**src/rtl/fft_peak_search.sv**
```systemverilog
// Magnitude estimate (alpha-max-beta-min) on a streaming FFT output. Per-frame
// search for the strongest in-window bin, reported with both neighbour magnitudes.
module fft_peak_search #(
   parameter int NPTS_LOG2 = 10,
   parameter int DW        = 27,
   parameter int BIN_LO    = 2,
   parameter int BIN_HI    = 511
) (
   input  logic                 CLK,
   input  logic                 RST,
   input  logic                 FFTDOE,
   input  logic [DW-1:0]        FFTDATI,
   input  logic [DW-1:0]        FFTDATQ,
   output logic                 MAGDOE,
   output logic [DW:0]          MAGDAT,
   output logic                 PEAKVLD,
   output logic [NPTS_LOG2-1:0] PEAKBIN,
   output logic [DW:0]          PEAKMAG,
   output logic [DW:0]          PEAKMAGL,
   output logic [DW:0]          PEAKMAGR
);

   typedef enum logic {SEARCH, REPORT} state_t;

   localparam logic [NPTS_LOG2-1:0] LAST_BIN = '1;
   localparam logic [NPTS_LOG2-1:0] LO_BIN   = NPTS_LOG2'(BIN_LO);
   localparam logic [NPTS_LOG2-1:0] HI_BIN   = NPTS_LOG2'(BIN_HI);

   // Sign-extend before negating so the most negative input maps to +2^(DW-1).
   function automatic logic [DW:0] abs_ext(input logic [DW-1:0] x);
      logic [DW:0] s;
      s = {x[DW-1], x};
      return x[DW-1] ? (~s + (DW+1)'(1)) : s;
   endfunction

   logic                 in_v_q, in_v_d, v1_q, v1_d, v2_q, v2_d, magdoe_q, magdoe_d;
   logic [DW-1:0]        in_i_q, in_i_d, in_q_q, in_q_d;
   logic [DW:0]          abs_i_q, abs_i_d, abs_q_q, abs_q_d;
   logic [DW:0]          mx_q, mx_d, mn_q, mn_d, magdat_q, magdat_d;
   logic [NPTS_LOG2-1:0] bin_q, bin_d;

   state_t               state_q, state_d;
   logic                 found_q, found_d, rpend_q, rpend_d;
   logic [NPTS_LOG2-1:0] wk_bin_q, wk_bin_d, pk_bin_q, pk_bin_d;
   logic [DW:0]          prev_mag_q, prev_mag_d;
   logic [DW:0]          wk_mag_q, wk_mag_d, wk_magl_q, wk_magl_d, wk_magr_q, wk_magr_d;
   logic [DW:0]          pk_mag_q, pk_mag_d, pk_magl_q, pk_magl_d, pk_magr_q, pk_magr_d;
   logic                 last_sample, in_win;

   // Input capture, then |I|/|Q|, then max/min, then the sum.
   always_comb begin
      in_v_d   = FFTDOE;
      in_i_d   = FFTDATI;
      in_q_d   = FFTDATQ;
      v1_d     = in_v_q;
      abs_i_d  = abs_ext(in_i_q);
      abs_q_d  = abs_ext(in_q_q);
      v2_d     = v1_q;
      mx_d     = (abs_i_q >= abs_q_q) ? abs_i_q : abs_q_q;
      mn_d     = (abs_i_q >= abs_q_q) ? abs_q_q : abs_i_q;
      magdoe_d = v2_q;
      magdat_d = mx_q + (mn_q >> 1);
      bin_d    = magdoe_q ? bin_q + NPTS_LOG2'(1) : bin_q;
   end

   assign last_sample = magdoe_q && (bin_q == LAST_BIN);
   assign in_win      = (bin_q >= LO_BIN) && (bin_q <= HI_BIN);

   always_comb begin
      state_d = last_sample ? REPORT : SEARCH;
   end

   always_comb begin
      PEAKVLD = (state_q == REPORT);
   end

   // Working peak update; on the last bin the completed result moves to the
   // output registers and the working set is cleared for the next frame.
   always_comb begin
      found_d    = found_q;
      rpend_d    = rpend_q;
      prev_mag_d = prev_mag_q;
      wk_bin_d   = wk_bin_q;
      wk_mag_d   = wk_mag_q;
      wk_magl_d  = wk_magl_q;
      wk_magr_d  = wk_magr_q;
      pk_bin_d   = pk_bin_q;
      pk_mag_d   = pk_mag_q;
      pk_magl_d  = pk_magl_q;
      pk_magr_d  = pk_magr_q;
      if (magdoe_q) begin
         prev_mag_d = magdat_q;
         if (rpend_q) begin
            wk_magr_d = magdat_q;
            rpend_d   = 1'b0;
         end
         if (in_win && (!found_q || (magdat_q > wk_mag_q))) begin
            found_d   = 1'b1;
            wk_bin_d  = bin_q;
            wk_mag_d  = magdat_q;
            wk_magl_d = (bin_q == '0) ? '0 : prev_mag_q;
            wk_magr_d = '0;
            rpend_d   = !last_sample;
         end
         if (last_sample) begin
            pk_bin_d  = wk_bin_d;
            pk_mag_d  = wk_mag_d;
            pk_magl_d = wk_magl_d;
            pk_magr_d = wk_magr_d;
            found_d   = 1'b0;
            rpend_d   = 1'b0;
            wk_bin_d  = '0;
            wk_mag_d  = '0;
            wk_magl_d = '0;
            wk_magr_d = '0;
         end
      end
   end

   always_ff @(posedge CLK) begin
      if (RST) begin
         in_v_q     <= 1'b0;
         in_i_q     <= '0;
         in_q_q     <= '0;
         v1_q       <= 1'b0;
         abs_i_q    <= '0;
         abs_q_q    <= '0;
         v2_q       <= 1'b0;
         mx_q       <= '0;
         mn_q       <= '0;
         magdoe_q   <= 1'b0;
         magdat_q   <= '0;
         bin_q      <= '0;
         state_q    <= SEARCH;
         found_q    <= 1'b0;
         rpend_q    <= 1'b0;
         prev_mag_q <= '0;
         wk_bin_q   <= '0;
         wk_mag_q   <= '0;
         wk_magl_q  <= '0;
         wk_magr_q  <= '0;
         pk_bin_q   <= '0;
         pk_mag_q   <= '0;
         pk_magl_q  <= '0;
         pk_magr_q  <= '0;
      end else begin
         in_v_q     <= in_v_d;
         in_i_q     <= in_i_d;
         in_q_q     <= in_q_d;
         v1_q       <= v1_d;
         abs_i_q    <= abs_i_d;
         abs_q_q    <= abs_q_d;
         v2_q       <= v2_d;
         mx_q       <= mx_d;
         mn_q       <= mn_d;
         magdoe_q   <= magdoe_d;
         magdat_q   <= magdat_d;
         bin_q      <= bin_d;
         state_q    <= state_d;
         found_q    <= found_d;
         rpend_q    <= rpend_d;
         prev_mag_q <= prev_mag_d;
         wk_bin_q   <= wk_bin_d;
         wk_mag_q   <= wk_mag_d;
         wk_magl_q  <= wk_magl_d;
         wk_magr_q  <= wk_magr_d;
         pk_bin_q   <= pk_bin_d;
         pk_mag_q   <= pk_mag_d;
         pk_magl_q  <= pk_magl_d;
         pk_magr_q  <= pk_magr_d;
      end
   end

   assign MAGDOE   = magdoe_q;
   assign MAGDAT   = magdat_q;
   assign PEAKBIN  = pk_bin_q;
   assign PEAKMAG  = pk_mag_q;
   assign PEAKMAGL = pk_magl_q;
   assign PEAKMAGR = pk_magr_q;

endmodule

```
**config.mk**
```make
export PLATFORM = asap7
export DESIGN_NAME = fft_peak_search
export DESIGN_NICKNAME = d
export VERILOG_FILES = /design/src/rtl/fft_peak_search.sv
export SDC_FILE = /design/constraint.sdc
export NUM_CORES = 1
export LEC_CHECK = 0
export BUFFER_PORTS_ARGS = -buffer_cell BUFx2_ASAP7_75t_R
export CAP_MARGIN = 20
export CORE_AREA = 1 1 23.8 24
export CORNER = TC
export DETAILED_ROUTE_END_ITERATION = 12
export DIE_AREA = 0 0 24.8 25
export PLACE_DENSITY = 0.88
export RECOVER_POWER = 25
export SETUP_SLACK_MARGIN = 5.0
export SYNTH_ARGS = -nofsm -noshare
export SYNTH_HDL_FRONTEND = slang
export SYNTH_SLANG_ARGS = --single-unit
```
**constraint.sdc**
```tcl
# times in ps, capacitances in fF
create_clock -name CLK -period 470 [get_ports CLK]
set_clock_uncertainty 10 [all_clocks]
set_input_delay 70.5 -clock CLK [delete_from_list [all_inputs] [get_ports CLK]]
set_output_delay 70.5 -clock CLK [all_outputs]
set_load 1 [all_outputs]
```
==> results of run 1 <==
==> cell type report <==
| type | count | share of cell area |
|---|---|---|
| tap | 168 | 0.0156 |
| sequential | 426 | 0.395 |
| tie | 2 | 0.000278 |
| multi-input combinational | 1249 | 0.424 |
| clock inverter | 11 | 0.00654 |
| timing repair buffer | 371 | 0.0994 |
| inverter | 213 | 0.0298 |
| clock buffer | 30 | 0.0289 |
==> cell usage in the layout (no fill, tap or decap), drive strengths merged, types with 33 or more instances in the layout <==
cell type    n
OA21        69
AND3        51
AND2       176
BUF        401
XNOR2       33
AOI21      127
INV        220
AO21       182
MAJ         43
OAI22       68
OR2         37
OA211       45
NOR2        72
XOR2        68
DFFHQN     426
NAND2       68
OR3         81
==> worst paths after layout <==
path | slack [ps] | to
max | -14 | wk_bin_q[4]
min reg2reg | 28 | v1_q
min | 4 | in_v_q
max reg2reg | -14 | wk_bin_q[4]
==> power by group <==
part | switching, mW | internal (mW) | leakage, nW
logic | 0.187 | 0.225 | 189
clock network | 0.382 | 0.430 | 16.0
registers | 0.0602 | 1.14 | 94.8
total | 0.629 | 1.80 | 300
==> through the flow <==
stage          total power [mW]  setup WS, ps  hold slack, ps  area (µm²)   util
2_1_floorplan              1.56         -10.5            38.9         278      -
3_3_place_gp               1.62         -2.07            39.1         292  0.565
3_5_place_dp               1.63         -9.35            38.6         292  0.565
4_1_cts                    2.43         -6.02            1.26         313  0.607
5_1_grt                    2.48         -23.9           0.321         314  0.609
6_report                   2.43         -14.4            4.11         314  0.609
==> critical path: cells and delay by family (launching register included) <==
kind | cells | cell delay (ps)
AO/OA/AOI/OAI | 5 | 138
XOR/XNOR | 1 | 30
buffers and inverters | 3 | 83
AND/OR/NAND/NOR | 3 | 145
flip-flops | 1 | 59
==> layer usage <==
| layer | GRT usage | routed length, µm | vias to the layer above | part of all wire |
|---|---|---|---|---|
| M7 | 0 | 0 | - | 0 |
| M6 | 0 | 0 | 0 | 0 |
| M5 | 0.0182 | 145 | 0 | 0.029 |
| M4 | 0.0184 | 377 | 133 | 0.074 |
| M3 | 0.211 | 2650 | 879 | 0.52 |
| M2 | 0.219 | 1910 | 9712 | 0.38 |
| M1 | - | - | 7303 | - |
==> registers in the layout, summed over array words and instances (netlist names), 10 cells and up <==
name and flops:
bin_q 10, wk_mag_q 28, mn_q 27, abs_q_q 28, PEAKMAGL 28, wk_bin_q 10
MAGDAT 28, wk_magl_q 28, PEAKMAG 28, prev_mag_q 28, PEAKMAGR 28, wk_magr_q 28
in_q_q 27, PEAKBIN 10, abs_i_q 28, in_i_q 27, mx_q 28
==> cells by family after synthesis <==
kind of cell / share of synthesized area
AND/OR/NAND/NOR: 0.166
AO/OA/AOI/OAI: 0.234
XOR/XNOR: 0.0583
buffers and inverters: 0.0741
flip-flops: 0.447
adder cells (fa/ha/maj): 0.0210
other: 0.000157
==> repair_timing <==
item / in CTS / in global routing
resized for setup: 34 / 12
endpoints found under the hold margin: 55 / 0
cloned: 7 / 2
endpoints found under the setup margin: 134 / 179
setup buffers: 2 / 3
pin swaps: 16 / 25
hold buffers: 109 / 0
==> reports/summary.log, run 1 <==
qor: job.drv.max_cap_violation_count 0
qor: logic_synthesis.synth_seq_cells 426
qor: route.route.detailed.wl_per_inst 2.06 µm
qor: clock_network.clock_latency 101 ps
qor: timing.final-setup-viol-count 93
qor: logic_synthesis.most_instantiated_cells_after_synthesis DFFHQNx1_ASAP7_75t_R, INVx1_ASAP7_75t_R, AO21x1_ASAP7_75t_R, AND2x2_ASAP7_75t_R, AOI21x1_ASAP7_75t_R
qor: die.design.die.area 620 µm²
qor: logic_synthesis.postSynth.asyncResetShare 0
qor: setup_path.critPathRequiredTime 545 ps
qor: layout.area_of_the_multi_input_gates 133 µm²
qor: layout.areaGrowthSynthToFinish 13.0%
qor: clock_network.cts_made_buffers 23
qor: die.floorplan.rows 84
qor: setup_path.worst-setup-path-type flop to flop
qor: global_routing.wire_length_of_the_first_global_routing_pass 8120 µm
qor: route.num_vias 18027
qor: layout.fill_cells 2176
qor: route.viasPerCell 7.30
qor: timing.rsz0062_at_grt true
qor: setup_path.r2r_path_start MAGDAT[23]
qor: run_status.outcome complete, but fails checks
qor: clock_network.ctsRootBufferMaster BUFx8_ASAP7_75t_R
qor: clock_network.cts_tree done
qor: min_path.hold_path_startpoint FFTDOE
qor: route.firstDrtPassIters 4
qor: clock_network.clock_tree.htree_level_count 1
qor: layout.drive_above_1_share 0.391
qor: logic_synthesis.syn_inst 2020
qor: global_routing.grt_pass1_vias 16763
qor: logic_synthesis.netlist.area_leader.share 0.447
qor: clock_network.clockBufferDepth 3
qor: setup_path.setup.worst_path.start MAGDAT[23]
qor: setup_path.critical_path_sink_type flop
qor: min_path.hold_path_depth 3
qor: layout.num_antenna_cells 0
qor: layout.fin_cells 2470
qor: global_routing.grt_overflow 0
qor: power_and_ir_drop.ir_drop_worst_vdd 3.07 mV
qor: logic_synthesis.total_of_warnings_raised_by_yosys 1
qor: global_routing.grt_start_max_net_pins 122
qor: placement.gpl.final_weighted_congestion 0.578
qor: setup_path.critical_path.max_stage_delay 59 ps
qor: min_path.timing.hold.worst.class input pin to flop
qor: timing.clock.fmax 2.06 GHz
qor: logic_synthesis.synth.cell_area 278 µm²
qor: power_and_ir_drop.leakage 300 nW
qor: timing.slew_viol_final 97
qor: timing.setup_tns -660 ps
qor: die.floorplan.initialDensity 0.539
qor: placement.io_buffers 180
qor: timing.period_share 1.03
qor: setup_path.crit_fanout 7
qor: timing.worst_slew_pin_slew 501 ps
qor: setup_path.timing.critical_path.cells XOR2x2 -> AO221x1 -> OR5x1 -> OR5x1 -> OR5x1 -> OA211x2 -> AO221x2 -> BUFx6f -> AOI22x1 -> BUFx6f -> BUFx12f -> OAI22x1
qor: route.ant_nets 0
qor: layout.area.sequential 124 µm²
qor: route.remaining_drc_errors 0
qor: die.coreArea 516 µm²
qor: logic_synthesis.ys.flop_type DFFHQNx1_ASAP7_75t_R
qor: global_routing.globalRouteTotalUtil 0.0969
qor: die.top_level_ports 181
qor: placement.dp_cells 2306
qor: placement.detailedPlacementHpwl 3580 µm
qor: logic_synthesis.yosys.area.top_type DFFHQNx1_ASAP7_75t_R
qor: timing.final_period_minus_worst_setup_slack 484 ps
qor: setup_path.critical_path.most_common_cell OR5x1_ASAP7_75t_R
qor: power_and_ir_drop.power_density 7730 nW/µm²
qor: setup_path.startpoint_type flop
qor: setup_path.length_in_cells_of_the_worst_reg_to_reg_path 12
qor: logic_synthesis.yosysUniqueCellTypes 38
qor: clock_network.clock_transition_at_path_regs 19 ps
qor: run_status.failed_checks max-slew violations, negative setup slack
qor: logic_synthesis.synth_sequential_area_ratio 0.447
qor: layout.layout.nets 2344
qor: clock_network.tritoncts_num_sinks 426
qor: logic_synthesis.ys_top_cells_by_area DFFHQNx1_ASAP7_75t_R, AO21x1_ASAP7_75t_R, AND2x2_ASAP7_75t_R
qor: timing.worst_slack -14.4 ps
qor: route.wirelength 5080 µm
qor: logic_synthesis.yosys.cell_count.top_type DFFHQNx1_ASAP7_75t_R
qor: setup_path.critical_path_arrival 559 ps
qor: die.die_width 24.8 µm
qor: logic_synthesis.synthesis.area_per_instance 0.138 µm²
qor: setup_path.timing.critical_path.slowest_stage_cell DFFHQNx1_ASAP7_75t_R
qor: route.drt-initial-drc-count 514
qor: timing.relSlewSlack -0.567
qor: timing.finalHoldViolCount 0
qor: die.die-height 25 µm
No activity file was read; power rests on OpenSTA's default activity.
==> inputs of run 2 (changes only) <==
==> constraint.sdc (replaced) <==
# times in ps, capacitances in fF
create_clock -name CLK -period 470 [get_ports CLK]
set_clock_uncertainty 10 [all_clocks]
set_input_delay 47 -clock CLK [delete_from_list [all_inputs] [get_ports CLK]]
set_output_delay 47 -clock CLK [all_outputs]
set_load 1 [all_outputs]
==> run 2 against run 1 <==
Effect of this change:
- the run still ends with max-slew violations, negative setup slack unresolved
- non-clock buffer count up 58
- total power fell by 0.49%
- setup slack got worse by 5.0 ps
- combinational power rose by 1%
- worst hold slack better by 5.4 ps
- core utilization up 0.61 points
- maximum frequency down 1.0%
- highest routed layer unchanged
==> reports/summary.log, run 2 (synthesis gave the netlist of run 1 again) <==
qor: run_status.outcome complete, but fails checks
qor: run_status.failed_checks max-slew violations, negative setup slack
qor: die.coreArea 516 µm² [unchanged]
qor: timing.period_share 1.04 [+0.0107]
qor: global_routing.grt_start_max_net_pins 122 [unchanged]
qor: route.dr_wl_m3 2770 µm [+4.6%]
qor: placement.io_buffers 180 [unchanged]
qor: clock_network.clock_latency 93 ps [-8 ps]
qor: setup_path.worst_path_dominant_cell_family simple AND/OR/NAND/NOR gates
qor: die.floorplan.rows 84 [unchanged]
qor: setup_path.crit_fanout 16 [+9]
qor: clock_network.clock_transition_at_path_regs 19 ps [about the same]
qor: route.dr.max_layer_used M5
qor: timing.worst_slew_pin_slew 463 ps [-38.0 ps]
qor: route.num_vias 18518 [+2.7%]
qor: route.m4_wirelength 416 µm [+10%]
qor: global_routing.grt_pass1_vias 17314 [+3.3%]
qor: global_routing.grt_overflow 0 [unchanged]
qor: timing.rsz0062_at_grt true
qor: job.drv.max_cap_violation_count 0 [unchanged]
qor: setup_path.critPathRequiredTime 535 ps [-10 ps]
qor: power_and_ir_drop.ir_drop_worst_vdd 3.38 mV [+10%]
qor: setup_path.critical_path.most_common_cell OR5x1_ASAP7_75t_R
qor: die.die_width 24.8 µm [unchanged]
qor: setup_path.setup.reg_to_reg.worst_slack -19 ps [-5 ps]
qor: die.design.die.area 620 µm² [unchanged]
qor: route.viasPerCell 7.33 [+0.41%]
qor: setup_path.crit_end wk_mag_q[18]
qor: power_and_ir_drop.leakage 305 nW [+1.9%]
qor: clock_network.clockBufferDepth 3 [unchanged]
qor: clock_network.tritoncts_num_sinks 426 [unchanged]
qor: setup_path.timing.critical_path.slowest_stage_cell DFFHQNx1_ASAP7_75t_R
qor: timing.clock.fmax 2.04 GHz [-1.0%]
qor: route.routedLengthm2 1930 µm [+0.84%]
qor: route.ant_nets 0 [unchanged]
qor: clock_network.cts_tree done
qor: setup_path.critical_path_sink_type flop
qor: clock_network.cts_made_buffers 23 [unchanged]
qor: route.drt-initial-drc-count 494 [-3.9%]
qor: layout.postLayoutCellArea 317 µm² [+0.99%]
qor: route.remaining_drc_errors 0 [unchanged]
qor: die.top_level_ports 181 [unchanged]
qor: setup_path.length_in_cells_of_the_worst_reg_to_reg_path 13 [+1]
qor: setup_path.startpoint_type flop
qor: setup_path.setup.worst_path.start MAGDAT[24]
qor: die.floorplan.initialDensity 0.539 [unchanged]
qor: clock_network.clock_tree.htree_level_count 1 [unchanged]
qor: route.route.detailed.wl_per_inst 2.08 µm [+0.90%]
qor: setup_path.crit_cells 13 [+1]
qor: route.firstDrtPassIters 4 [unchanged]
qor: setup_path.timing.critical_path.cells XOR2x2 -> OR4x1 -> OR5x1 -> OR5x1 -> OR5x1 -> BUFx3 -> NOR2x1 -> AO221x2 -> BUFx6f -> AOI22x1 -> BUFx6f -> BUFx12f -> OAI22x1
qor: placement.gpl.final_weighted_congestion 0.577 [-0.10%]
qor: layout.num_antenna_cells 0 [unchanged]
qor: setup_path.critical_path_arrival 555 ps [-4 ps]
qor: timing.final_period_minus_worst_setup_slack 489 ps [+5.02 ps]
qor: placement.dpl-instance-area 292 µm² [about the same]
qor: global_routing.wire_length_of_the_first_global_routing_pass 8290 µm [+2.1%]
qor: power_and_ir_drop.finalPower 2.42 mW [-0.49%]
qor: timing.final-setup-viol-count 138 [+48%]
qor: setup_path.worst-path-buf-inv 4 [+1]
qor: global_routing.globalRouteTotalUtil 0.0987 [+0.00180]
qor: setup_path.critical_path.max_stage_delay 58 ps [about the same]
qor: layout.drive_above_1_share 0.405 [+0.0147]
qor: setup_path.r2r-end wk_mag_q[18]
qor: layout.areaGrowthSynthToFinish 14.2%
qor: clock_network.ctsRootBufferMaster BUFx8_ASAP7_75t_R
qor: timing.slew_viol_final 176 [+81%]
qor: setup_path.r2r_path_start MAGDAT[24]
qor: timing.relSlewSlack -0.448 [+0.119]
qor: route.wirelength 5250 µm [+3.2%]
qor: min_path.timing.hold.worst.class input pin to flop
qor: placement.detailedPlacementHpwl 3600 µm [+0.60%]
qor: timing.worst_slack -19.4 ps [-5.02 ps]
qor: timing.finalHoldViolCount 0 [unchanged]
qor: layout.final_common_cell DFFHQNx1_ASAP7_75t_R
qor: setup_path.worst-setup-path-type flop to flop
qor: power_and_ir_drop.power_density 7610 nW/µm² [-1.5%]
qor: die.die-height 25 µm [unchanged]
qor: layout.layout.nets 2402 [+2.5%]
qor: layout.layout_common_cells DFFHQNx1_ASAP7_75t_R, BUFx2_ASAP7_75t_R, INVx1_ASAP7_75t_R
-- run 2: cell types whose count changed in the layout (fill, tap and decap cells not counted), sizes merged --
cell | previous run | this run
BUF | 401 | 463
CKINVDC | 4 | 1
INV | 220 | 218
-- run 2: worst reg2reg max path, stage delays in order, from the launching register on --
cell and delay, ps:
DFFHQNx1_ASAP7_75t_R 58, XOR2x2_ASAP7_75t_R 33, OR4x1_ASAP7_75t_R 40, OR5x1_ASAP7_75t_R 43, OR5x1_ASAP7_75t_R 49, OR5x1_ASAP7_75t_R 49
BUFx3_ASAP7_75t_R 23, NOR2x1_ASAP7_75t_R 10, AO221x2_ASAP7_75t_R 35, BUFx6f_ASAP7_75t_R 22, AOI22x1_ASAP7_75t_R 14, BUFx6f_ASAP7_75t_R 36
BUFx12f_ASAP7_75t_R 27, OAI22x1_ASAP7_75t_R 23
-- run 2: stage by stage --
step	hold slack (ps)	instances	setup TNS, ps	setup WS (ps)	utilization
3_3_place_gp	39.0	2305	-15.1	-1.37	0.565
4_1_cts	6.58	2516	-569	-14.0	0.611
3_5_place_dp	39.2	2305	-592	-14.8	0.565
5_1_grt	5.17	2527	-2330	-25.4	0.615
6_report	9.47	2527	-1560	-19.4	0.615
2_1_floorplan	38.9	2021	-589	-10.5	-
-- run 2: repair_timing --
action,CTS,global route
cloned,4,7
endpoints found under the hold margin,55,0
resized for setup,22,29
setup buffers,2,4
hold buffers,165,0
pin swaps,3,12
setup endpoints to repair,154,174
-- run 2: cell type report --
type / instances / area (µm²)
inverters: 213 / 9.37
clock buffers: 34 / 9.32
tie cells: 2 / 0.0875
clock inverters: 6 / 0.860
multi-input cells: 1249 / 133
well taps: 168 / 4.90
flip-flops and latches: 426 / 124
fillers: 2132 / 198
repair buffers: 429 / 35.3
-- run 2: worst min-delay path by stage --
stage	depth (start not counted)	slack, ps	from	endpoint
floorplan	1	39	magdoe_d	MAGDOE
global placement	1	39	magdoe_d	MAGDOE
detailed placement	1	39	v1_q	magdoe_d
CTS	5	7	FFTDATQ[2]	in_q_q[2]
global route	5	5	FFTDATQ[19]	in_q_q[19]
finish	5	9	FFTDATQ[12]	in_q_q[12]
-- run 2: metal layers --
| metal | vias up | track usage |
|---|---|---|
| M1 | 7418 | - |
| M2 | 10020 | 0.222 |
| M3 | 959 | 0.219 |
| M4 | 121 | 0.0181 |
| M5 | 0 | 0.0163 |
| M6 | 0 | 0 |
| M7 | - | 0 |
-- run 2: power breakdown --
group / internal, mW / switching, mW
Sequential: 1.14 / 0.0608
Combinational: 0.229 / 0.188
Clock: 0.427 / 0.367
==> inputs of run 3 (changes only) <==
REMOVE_ABC_BUFFERS = 1   (was not set)
==> run 3 against run 2 <==
Effect of this change:
- the run still ends with max-slew violations, negative setup slack unresolved
- clock power is 2% higher
- global-route usage down 0.53 points
- cell area is 0.12% lower
- largest power group unchanged
- final cell count decreased by 0.32%
- routed wire length down 5.3%
- critical path depth decreased by 1
- sequential share of layout area is essentially flat
- critical path type unchanged
==> reports/summary.log, run 3 (synthesis gave the netlist of run 1 again) <==
qor: min_path.timing.hold.worst.class input pin to flop
qor: setup_path.startpoint_type flop
qor: die.die_width 24.8 µm [unchanged]
qor: placement.place_ws -2.17 ps [+12.7 ps]
qor: layout.layout_common_cells DFFHQNx1_ASAP7_75t_R, BUFx2_ASAP7_75t_R, INVx1_ASAP7_75t_R
qor: placement.gpl.final_weighted_congestion 0.567 [-1.8%]
qor: die.floorplan.rows 84 [unchanged]
qor: setup_path.critPathRequiredTime 548 ps [+13 ps]
qor: die.design.die.area 620 µm² [unchanged]
qor: timing.slew_viol_final 267 [+52%]
qor: setup_path.critical_path.most_common_cell OR5x1_ASAP7_75t_R
qor: run_status.failed_checks max-slew violations, negative setup slack
qor: clock_network.tritoncts_num_sinks 426 [unchanged]
qor: die.floorplan.initialDensity 0.539 [unchanged]
qor: global_routing.globalRouteTotalUtil 0.0934 [-0.00530]
qor: timing.worst_slew_pin_slew 434 ps [-29.3 ps]
qor: timing.rsz0062_at_grt true
qor: run_status.outcome complete, but fails checks
qor: route.wirelength 4970 µm [-5.3%]
qor: global_routing.wire_length_of_the_first_global_routing_pass 7870 µm [-5.0%]
qor: die.die-height 25 µm [unchanged]
qor: layout.area_of_the_multi_input_gates 133 µm² [about the same]
qor: global_routing.grt_pass1_vias 16930 [-2.2%]
qor: layout.num_antenna_cells 0 [unchanged]
qor: route.dr_wl_m3 2630 µm [-5.2%]
qor: route.routedLengthm2 1830 µm [-5.1%]
qor: route.route.detailed.wl_per_inst 1.97 µm [-5.0%]
qor: layout.area.sequential 124 µm² [unchanged]
qor: timing.relSlewSlack -0.357 [+0.0914]
qor: layout.layout.nets 2393 [-0.37%]
qor: global_routing.grt_overflow 0 [unchanged]
qor: timing.period_share 1.04 [-0.00516]
qor: layout.drive_above_1_share 0.403 [-0.00245]
qor: power_and_ir_drop.leakage 303 nW [-0.61%]
qor: power_and_ir_drop.power_density 7670 nW/µm² [+0.71%]
qor: power_and_ir_drop.ir_drop_worst_vdd 3.54 mV [+4.8%]
qor: timing.worst_slack -17.0 ps [+2.43 ps]
qor: route.m4_wirelength 401 µm [-3.6%]
qor: setup_path.worst-setup-path-type flop to flop
qor: placement.dpl-instance-area 291 µm² [about the same]
qor: setup_path.critical_path.max_stage_delay 56 ps [-2 ps]
qor: setup_path.critical_path_sink_type flop
qor: clock_network.clock_tree.htree_level_count 1 [unchanged]
qor: setup_path.timing.critical_path.slowest_stage_cell DFFHQNx1_ASAP7_75t_R
qor: route.ant_nets 0 [unchanged]
qor: layout.final_common_cell DFFHQNx1_ASAP7_75t_R
qor: clock_network.clockBufferDepth 3 [unchanged]
qor: timing.finalHoldViolCount 0 [unchanged]
qor: route.drt-initial-drc-count 509 [+3.0%]
qor: timing.final-setup-viol-count 87 [-37%]
qor: route.remaining_drc_errors 0 [unchanged]
qor: route.viasPerCell 7.21 [-1.6%]
qor: setup_path.timing.critical_path.cells XOR2x2 -> OR4x1 -> OR5x1 -> OR5x1 -> OR5x1 -> OA211x2 -> AO221x2 -> BUFx6f -> AOI22x1 -> BUFx6f -> BUFx12f -> OAI22x1
qor: layout.fill_cells 2258 [+5.9%]
qor: setup_path.worst-path-buf-inv 3 [-1]
qor: setup_path.crit_fanout 15 [-1]
qor: timing.fin_worst_hold_slack 6.37 ps [-3.09 ps]
qor: clock_network.ctsRootBufferMaster BUFx8_ASAP7_75t_R
qor: timing.clock.fmax 2.05 GHz [+0.50%]
qor: clock_network.cts_tree done
qor: placement.io_buffers 180 [unchanged]
qor: power_and_ir_drop.finalPower 2.43 mW [+0.59%]
qor: route.firstDrtPassIters 4 [unchanged]
qor: timing.final_period_minus_worst_setup_slack 487 ps [-2.43 ps]
qor: clock_network.clock_latency 100 ps [+7 ps]
qor: job.drv.max_cap_violation_count 0 [unchanged]
qor: clock_network.cts_made_buffers 23 [unchanged]
qor: layout.areaGrowthSynthToFinish 14.0%
qor: placement.detailedPlacementHpwl 3540 µm [-1.4%]
qor: route.num_vias 18173 [-1.9%]
qor: die.top_level_ports 181 [unchanged]
qor: layout.postLayoutCellArea 317 µm² [-0.12%]
qor: setup_path.worst_path_dominant_cell_family simple AND/OR/NAND/NOR gates
qor: global_routing.grt_start_max_net_pins 122 [unchanged]
qor: die.coreArea 516 µm² [unchanged]
qor: setup_path.critical_path_arrival 565 ps [+10 ps]
qor: clock_network.clock_transition_at_path_regs 18 ps [about the same]
[run 3: power breakdown]
| part | total (mW) | switching [mW] | leakage (nW) | internal, mW |
|---|---|---|---|---|
| registers | 1.21 | 0.0611 | 94.8 | 1.14 |
| clock network | 0.807 | 0.369 | 15.8 | 0.438 |
| logic | 0.417 | 0.187 | 193 | 0.230 |
[run 3: area by class of cell]
type,instances,area share
flip-flops and latches,426,0.392
repair buffers,420,0.109
well taps,168,0.0155
clock buffers,36,0.0302
inverters,213,0.0296
clock inverters,5,0.00336
tie cells,2,0.000276
multi-input cells,1249,0.420
[run 3: timing repair]
item	CTS	global route
pin swaps	4	6
hold buffers	165	0
gates resized for setup	27	14
hold endpoints to repair	55	0
endpoints found under the setup margin	86	150
setup buffers	3	5
gates cloned	5	1
[run 3: through the flow]
step	setup TNS [ps]	cells	util
2_1_floorplan	-114080	1890	-
3_3_place_gp	0	2299	0.565
3_5_place_dp	-31.4	2299	0.565
4_1_cts	-143	2513	0.612
5_1_grt	-1458	2519	0.615
6_report	-896	2519	0.615
[run 3: per-layer routing]
layer / vias up / share of wire / GRT usage
M6: 0 / 0 / 0
M4: 121 / 0.081 / 0.0191
M3: 892 / 0.53 / 0.210
M7: - / 0 / 0
M1: 7401 / - / -
M2: 9759 / 0.37 / 0.205
M5: 0 / 0.022 / 0.0150
[run 3: worst register-to-register path, stage by stage (launching register included)]
cell and delay [ps]:
DFFHQNx1_ASAP7_75t_R 56, XOR2x2_ASAP7_75t_R 32, OR4x1_ASAP7_75t_R 41, OR5x1_ASAP7_75t_R 46
OR5x1_ASAP7_75t_R 46, OR5x1_ASAP7_75t_R 46, OA211x2_ASAP7_75t_R 34, AO221x2_ASAP7_75t_R 39
BUFx6f_ASAP7_75t_R 24, AOI22x1_ASAP7_75t_R 18, BUFx6f_ASAP7_75t_R 39, BUFx12f_ASAP7_75t_R 28
OAI22x1_ASAP7_75t_R 17
[run 3: path summary, 6_finish.rpt]
path / startpoint / slack [ps] / cells after the start / to
worst max-delay path: MAGDAT[26] / -17 / 12 / wk_mag_q[25]
worst min-delay path: FFTDOE / 6 / 5 / in_v_q
worst max register to register: MAGDAT[26] / -17 / 12 / wk_mag_q[25]
worst min register to register: magdoe_d / 32 / 1 / MAGDOE
